<file path="src/rtl/mem_port_arbiter_if.sv">
// mem_port_arbiter_if: requester and memory-side signals of the fetch/data memory arbiter.
// Handshake: if_req/d_req are level requests sampled only while the arbiter is idle;
// once taken, address/we/wdata are latched and later changes are ignored. Each
// transaction ends with exactly one single-cycle if_ack or d_ack pulse (d_err qualifies
// d_ack). mem_en is a one-cycle strobe per access; mem_rdata is valid MEM_LAT cycles
// after it. busy is high from the cycle after the grant up to and including the ack.
interface mem_port_arbiter_if #(
  parameter int ADDR_W = 32,
  parameter int DATA_W = 32
);
  logic              if_req;
  logic [ADDR_W-1:0] if_addr;
  logic              if_ack;
  logic [DATA_W-1:0] if_rdata;
  logic              d_req;
  logic              d_we;
  logic [ADDR_W-1:0] d_addr;
  logic [DATA_W-1:0] d_wdata;
  logic              d_ack;
  logic              d_err;
  logic [DATA_W-1:0] d_rdata;
  logic              mem_en;
  logic              mem_we;
  logic [ADDR_W-3:0] mem_addr;
  logic [DATA_W-1:0] mem_wdata;
  logic [DATA_W-1:0] mem_rdata;
  logic              busy;

  // Requesters plus the memory: drive requests and read data, observe the rest.
  modport master (
    output if_req, if_addr, d_req, d_we, d_addr, d_wdata, mem_rdata,
    input  if_ack, if_rdata, d_ack, d_err, d_rdata, mem_en, mem_we, mem_addr, mem_wdata, busy
  );

  // Arbiter side.
  modport slave (
    input  if_req, if_addr, d_req, d_we, d_addr, d_wdata, mem_rdata,
    output if_ack, if_rdata, d_ack, d_err, d_rdata, mem_en, mem_we, mem_addr, mem_wdata, busy
  );
endinterface

</file>
<file path="src/rtl/mem_port_arbiter.sv">
// mem_port_arbiter: shares one single-port word memory between instruction fetch and
// the data load/store path. Each access runs IDLE -> ISSUE -> WAIT x MEM_LAT -> DONE;
// a misaligned data access skips straight to DONE with d_err.
// Optional macro MEM_ARB_ROUND_ROBIN_EN: on simultaneous requests grant the requester
// that was not granted last; without it data always beats fetch.
module mem_port_arbiter #(
  parameter int ADDR_W  = 32,
  parameter int DATA_W  = 32,
  parameter int MEM_LAT = 1
) (
  input  logic              clk,
  input  logic              rst,
  mem_port_arbiter_if.slave bus,
  output logic [1:0]        dbg_state
);

  typedef enum logic [1:0] {
    S_IDLE  = 2'd0,
    S_ISSUE = 2'd1,
    S_WAIT  = 2'd2,
    S_DONE  = 2'd3
  } state_t;

  state_t     state;
  logic [2:0] cnt;
  logic       win_data;
  logic       grant_data;

  // Fetch addresses are word aligned by construction; the low bits carry no meaning.
  logic unused_fetch_lsbs;
  assign unused_fetch_lsbs = ^bus.if_addr[1:0];

`ifdef MEM_ARB_ROUND_ROBIN_EN
  logic last_data;

  // Remember which requester won the most recent grant (reset: fetch, so data wins first tie).
  always_ff @(posedge clk) begin
    if (rst) begin
      last_data <= 1'b0;
    end else if (state == S_IDLE && (bus.if_req || bus.d_req)) begin
      last_data <= grant_data;
    end
  end

  // On a tie, grant whichever requester did not win last time.
  always_comb begin
    grant_data = bus.d_req;
    if (bus.d_req && bus.if_req) begin
      grant_data = !last_data;
    end
  end
`else
  assign grant_data = bus.d_req;
`endif

  assign bus.busy  = (state != S_IDLE);
  assign dbg_state = state;

  // Transaction sequencer; all requester and memory outputs are registered here.
  always_ff @(posedge clk) begin
    if (rst) begin
      state         <= S_IDLE;
      cnt           <= 3'd0;
      win_data      <= 1'b0;
      bus.if_ack    <= 1'b0;
      bus.if_rdata  <= '0;
      bus.d_ack     <= 1'b0;
      bus.d_err     <= 1'b0;
      bus.d_rdata   <= '0;
      bus.mem_en    <= 1'b0;
      bus.mem_we    <= 1'b0;
      bus.mem_addr  <= '0;
      bus.mem_wdata <= '0;
    end else begin
      bus.if_ack <= 1'b0;
      bus.d_ack  <= 1'b0;
      bus.d_err  <= 1'b0;
      bus.mem_en <= 1'b0;
      case (state)
        S_IDLE: begin
          if (bus.if_req || bus.d_req) begin
            win_data <= grant_data;
            if (grant_data) begin
              bus.mem_we    <= bus.d_we;
              bus.mem_addr  <= bus.d_addr[ADDR_W-1:2];
              bus.mem_wdata <= bus.d_wdata;
              if (bus.d_addr[1:0] != 2'b00) begin
                // Misaligned: report the error without touching memory.
                state     <= S_DONE;
                bus.d_ack <= 1'b1;
                bus.d_err <= 1'b1;
              end else begin
                state      <= S_ISSUE;
                bus.mem_en <= 1'b1;
              end
            end else begin
              bus.mem_we    <= 1'b0;
              bus.mem_addr  <= bus.if_addr[ADDR_W-1:2];
              bus.mem_wdata <= '0;
              state         <= S_ISSUE;
              bus.mem_en    <= 1'b1;
            end
          end
        end
        S_ISSUE: begin
          cnt   <= 3'(MEM_LAT - 1);
          state <= S_WAIT;
        end
        S_WAIT: begin
          if (cnt == 3'd0) begin
            // mem_rdata is valid this cycle; the ack goes out in DONE.
            state <= S_DONE;
            if (win_data) begin
              bus.d_ack <= 1'b1;
              if (!bus.mem_we) begin
                bus.d_rdata <= bus.mem_rdata;
              end
            end else begin
              bus.if_ack   <= 1'b1;
              bus.if_rdata <= bus.mem_rdata;
            end
          end else begin
            cnt <= cnt - 3'd1;
          end
        end
        S_DONE: begin
          state <= S_IDLE;
        end
        default: begin
          state <= S_IDLE;
        end
      endcase
    end
  end

endmodule

</file>
<file path="src/flat_wrapper.sv">
// flat-port wrapper written by rule: the top's interface ports become plain ports
module mem_port_arbiter_flat 
#(
  parameter int ADDR_W  = 32,
  parameter int DATA_W  = 32,
  parameter int MEM_LAT = 1
)
  (clk, rst, dbg_state, bus_if_req, bus_if_addr, bus_d_req, bus_d_we, bus_d_addr, bus_d_wdata, bus_mem_rdata, bus_if_ack, bus_if_rdata, bus_d_ack, bus_d_err, bus_d_rdata, bus_mem_en, bus_mem_we, bus_mem_addr, bus_mem_wdata, bus_busy);
  mem_port_arbiter_if #(.ADDR_W(ADDR_W), .DATA_W(DATA_W)) bus_i ();
  input  logic clk;
  input  logic rst;
  output logic [1:0] dbg_state;
  input wire logic [$bits(bus_i.if_req)-1:0] bus_if_req;
  input wire logic [$bits(bus_i.if_addr)-1:0] bus_if_addr;
  input wire logic [$bits(bus_i.d_req)-1:0] bus_d_req;
  input wire logic [$bits(bus_i.d_we)-1:0] bus_d_we;
  input wire logic [$bits(bus_i.d_addr)-1:0] bus_d_addr;
  input wire logic [$bits(bus_i.d_wdata)-1:0] bus_d_wdata;
  input wire logic [$bits(bus_i.mem_rdata)-1:0] bus_mem_rdata;
  output wire logic [$bits(bus_i.if_ack)-1:0] bus_if_ack;
  output wire logic [$bits(bus_i.if_rdata)-1:0] bus_if_rdata;
  output wire logic [$bits(bus_i.d_ack)-1:0] bus_d_ack;
  output wire logic [$bits(bus_i.d_err)-1:0] bus_d_err;
  output wire logic [$bits(bus_i.d_rdata)-1:0] bus_d_rdata;
  output wire logic [$bits(bus_i.mem_en)-1:0] bus_mem_en;
  output wire logic [$bits(bus_i.mem_we)-1:0] bus_mem_we;
  output wire logic [$bits(bus_i.mem_addr)-1:0] bus_mem_addr;
  output wire logic [$bits(bus_i.mem_wdata)-1:0] bus_mem_wdata;
  output wire logic [$bits(bus_i.busy)-1:0] bus_busy;
  assign bus_i.if_req = bus_if_req;
  assign bus_i.if_addr = bus_if_addr;
  assign bus_i.d_req = bus_d_req;
  assign bus_i.d_we = bus_d_we;
  assign bus_i.d_addr = bus_d_addr;
  assign bus_i.d_wdata = bus_d_wdata;
  assign bus_i.mem_rdata = bus_mem_rdata;
  assign bus_if_ack = bus_i.if_ack;
  assign bus_if_rdata = bus_i.if_rdata;
  assign bus_d_ack = bus_i.d_ack;
  assign bus_d_err = bus_i.d_err;
  assign bus_d_rdata = bus_i.d_rdata;
  assign bus_mem_en = bus_i.mem_en;
  assign bus_mem_we = bus_i.mem_we;
  assign bus_mem_addr = bus_i.mem_addr;
  assign bus_mem_wdata = bus_i.mem_wdata;
  assign bus_busy = bus_i.busy;
  mem_port_arbiter #(.ADDR_W(ADDR_W), .DATA_W(DATA_W), .MEM_LAT(MEM_LAT)) u_core (.clk(clk), .rst(rst), .bus(bus_i), .dbg_state(dbg_state));
endmodule
</file>
<file path="config.mk">
export PLATFORM = asap7
export DESIGN_NAME = mem_port_arbiter_flat
export DESIGN_NICKNAME = d
export VERILOG_FILES = /design/src/rtl/mem_port_arbiter_if.sv /design/src/rtl/mem_port_arbiter.sv /design/src/flat_wrapper.sv
export SDC_FILE = /design/constraint.sdc
export NUM_CORES = 1
export LEC_CHECK = 0
export BUFFER_PORTS_ARGS = -buffer_cell BUFx2_ASAP7_75t_R
export CAP_MARGIN = 20
export CORE_MARGIN = 1.2
export CORE_UTILIZATION = 50
export CORNER = TC
export DETAILED_ROUTE_END_ITERATION = 7
export PLACE_DENSITY_LB_ADDON = 0.12
export RECOVER_POWER = 100
export SLEW_MARGIN = 25
export SYNTH_ARGS = -nofsm -noshare
export SYNTH_HDL_FRONTEND = slang
export SYNTH_SLANG_ARGS = --single-unit
</file>
<file path="constraint.sdc">
# times in ps, capacitances in fF
create_clock -name clk -period 280 [get_ports clk]
set_clock_uncertainty 10 [all_clocks]
set_input_delay 56 -clock clk [delete_from_list [all_inputs] [get_ports clk]]
set_output_delay 56 -clock clk [all_outputs]
set_load 2 [all_outputs]
</file>
==> results.yml <==
outcome:
  status: "finished with violations"
  failed_checks: "negative setup slack"
detailed_routing:
  remaining_drc_errors: 0
  first_iter_violations: 203
  vias_per_cell: 6.48
  drt-total-wl_mm: 2.19
  ant_nets: 0
  firstDrtPassIters: 4
  vias: 7255
  wl_per_cell_um: 1.96
critical_path:
  critPathArrivalTime_ps: 344
  rr_worst_depth: 8
  path_depth: 8
  crit_type: "register to register"
  cp-start-kind: "register"
  endpoint_kind: "register"
  critPathTopFamily: "buffers and inverters"
  critPathBufInv: 4
  slowest_delay_ps: 64
  crit_path_max_fanout: 6
  critPathRequiredTime_ps: 340
  crit_chain: "BUFx6f -> BUFx6f -> NAND2x2 -> OR4x2 -> BUFx6f -> BUFx12f -> NAND2x1 -> OA211x2"
  cp_common_cell: "BUFx6f"
  rrSetupSlack_ps: -4
  slowest_stage: "DFFHQNx2"
global_routing:
  grt_max_degree: 74
  grtUsageTotal_pct: 10.3
  grt_overflow: 0
  grt_pass1_wl_mm: 3.26
  grt_pass1_vias: 6947
yosys:
  synth.most_common_cell: "INVx1"
  synth.area.top_cells: "DFFHQNx1, OA211x2, INVx1, NAND2x1, AOI211x1"
  synthTopCellsByCount: "INVx1, DFFHQNx1, OA211x2"
  synth_cells: 684
  yosysWarnings: 1
  synth_cell_types: 25
  yosysTopAreaCellShare_pct: 45.9
  seq_area_frac_synth_pct: 45.9
  synth_top_cell_by_area: "DFFHQNx1"
  syn_nets: 817
  syn_area_um2: 87.1
  syn_avg_cell_area_um2: 0.127
  synthFlopType: "DFFHQNx1"
  ys_ff_latch: 137
  async_reset_ff_share_pct: 0
power:
  switching_power_mw: 0.474
  p_clk_share_pct: 34.7
  pwr_density_cell_nw_per_um2: 14000
  p_comb_share_pct: 23.9
  seq_power_share_pct: 41.4
  power_mw: 1.67
  intPower_mw: 1.20
  irDropWorstVdd_mv: 4.62
  swShare_pct: 28.3
  p_leak_nw: 110
clock_tree:
  cts.sinks: 137
  numCtsBuffers: 17
  cts_tree: "built"
  htreeDepth: 4
  clk_latency_ps: 84
  cts_buffer_depth: 2
  cts.clk_slew.worst_paths_ps: 16
  root_buffer: "BUFx4"
final_layout:
  antenna_cells: 0
  fin_util_pct: 70.1
  nNetsFinal: 1144
  instances_no_fill: 1120
  area_growth_pct: 37.0
  fillers: 891
  drive_gt1_share_pct: 53.0
place:
  dpl.cell_count: 1002
  place_congestion: 0.565
  preCtsSetupSlack_ps: 8.82
  dp_hpwl_mm: 1.54
  port_buffers: 264
timing:
  fin_ws_ps: -3.78
  period_share_pct: 101
  slew_violations: 0
  worstMarginPinSlew_ps: 134
  finalHoldViolCount: 0
  max_freq_ghz: 3.52
  rsz0062_at_grt: "true"
  setup_violations: 13
  post-route-min-period_ps: 284
  tns_ps: -39.4
  maxSlewHeadroom_pct: 58.0
floorplan:
  fp-row-count: 48
  die_area_um2: 243
  core_area_um2: 170
  die_h_um: 15.6
  start_util_pct: 51.2
  io_pins: 267
  dieWidth_um: 15.6
job:
  maxCapViolations: 0
min_path:
  hold_path.class: "input pin to register"
  min_path_cells: 4
[cell type report]
cell class / instances / area (um2) / share of cell area [%]
Sequential cell: 137 / 40.0 / 33.5
Multi-Input combinational cell: 321 / 35.0 / 29.4
Timing Repair Buffer: 364 / 28.3 / 23.7
Inverter: 170 / 7.55 / 6.33
Clock buffer: 23 / 4.33 / 3.63
Tap cell: 96 / 2.80 / 2.35
Clock inverter: 9 / 1.33 / 1.11
[metrics by stage]
step           instance area [um2]  hold WS [ps]
2_1_floorplan                 87.1          46.4
3_3_place_gp                   106          48.0
3_5_place_dp                   106          47.9
4_1_cts                        115         0.535
5_1_grt                        119         0.192
6_report                       119          3.65
[cell families after synthesis]
group,synth area share (%)
flip-flops,45.9
buffers and inverters,14.4
AND/OR/NAND/NOR,12.1
AO/OA/AOI/OAI,27.7
[power groups by stage]
stage          clock network, mW  registers, mW  logic, mW
3_3_place_gp                   0          0.710      0.351
5_1_grt                    0.604          0.694      0.420
2_1_floorplan                  0          0.706      0.257
6_report                   0.581          0.692      0.400
3_5_place_dp                   0          0.711      0.355
4_1_cts                    0.584          0.692      0.377
[placed cells by master (no fill, tap or decap), drive strengths merged, types with 2 or more instances in the layout]
cell and n:
BUF 387, INV 177, DFFHQN 137, OA211 95
NAND2 65, AND2 37, AO21 36, AO32 34
AOI211 30, AND3 8, OA21 4, OR2 2
AOI21 2, NOR2 2, CKINVDC 2, OR4 2
[layer usage]
| metal | up-vias | routed length, um | track usage [%] |
|---|---|---|---|
| M1 | 2904 | - | - |
| M2 | 3664 | 753 | 20.0 |
| M5 | 0 | 150 | 4.54 |
| M3 | 526 | 1000 | 19.4 |
| M7 | - | 0 | 0 |
| M6 | 0 | 0 | 0 |
| M4 | 161 | 283 | 6.98 |
[final timing paths]
check / startpoint / to
worst min-delay path: bus_if_addr[27] / u_core.bus.mem_addr[25]
worst min register to register: u_core.bus.mem_addr[17] / u_core.bus.mem_addr[17]
worst max register to register: u_core.dbg_state[0] / u_core.bus.if_rdata[31]
worst max-delay path: u_core.dbg_state[0] / u_core.bus.if_rdata[31]
[what timing repair did]
action | CTS | global route
pin swaps | 0 | 8
hold buffers | 32 | 40
setup endpoints to repair | 2 | 68
setup buffers | 9 | 2
hold endpoints to repair | 64 | 38
gates cloned | 1 | 4
gates resized for setup | 11 | 20
[registers in the layout, indices dropped and copies added (netlist names)]
register              flops
u_core.bus.d_ack          1
u_core.bus.d_err          1
u_core.bus.d_rdata       32
u_core.bus.if_ack         1
u_core.bus.if_rdata      32
u_core.bus.mem_addr      30
u_core.bus.mem_en         1
u_core.bus.mem_wdata     32
u_core.bus.mem_we         1
u_core.cnt                3
u_core.dbg_state          2
u_core.win_data           1
[worst reg2reg max path: stages, from the launching register on]
cell and delay, ps:
DFFHQNx2 64, BUFx6f 24, BUFx6f 17, NAND2x2 9, OR4x2 58, BUFx6f 28, BUFx12f 21, NAND2x1 11
OA211x2 29
Note: power is estimated with default switching activity, not from simulation.
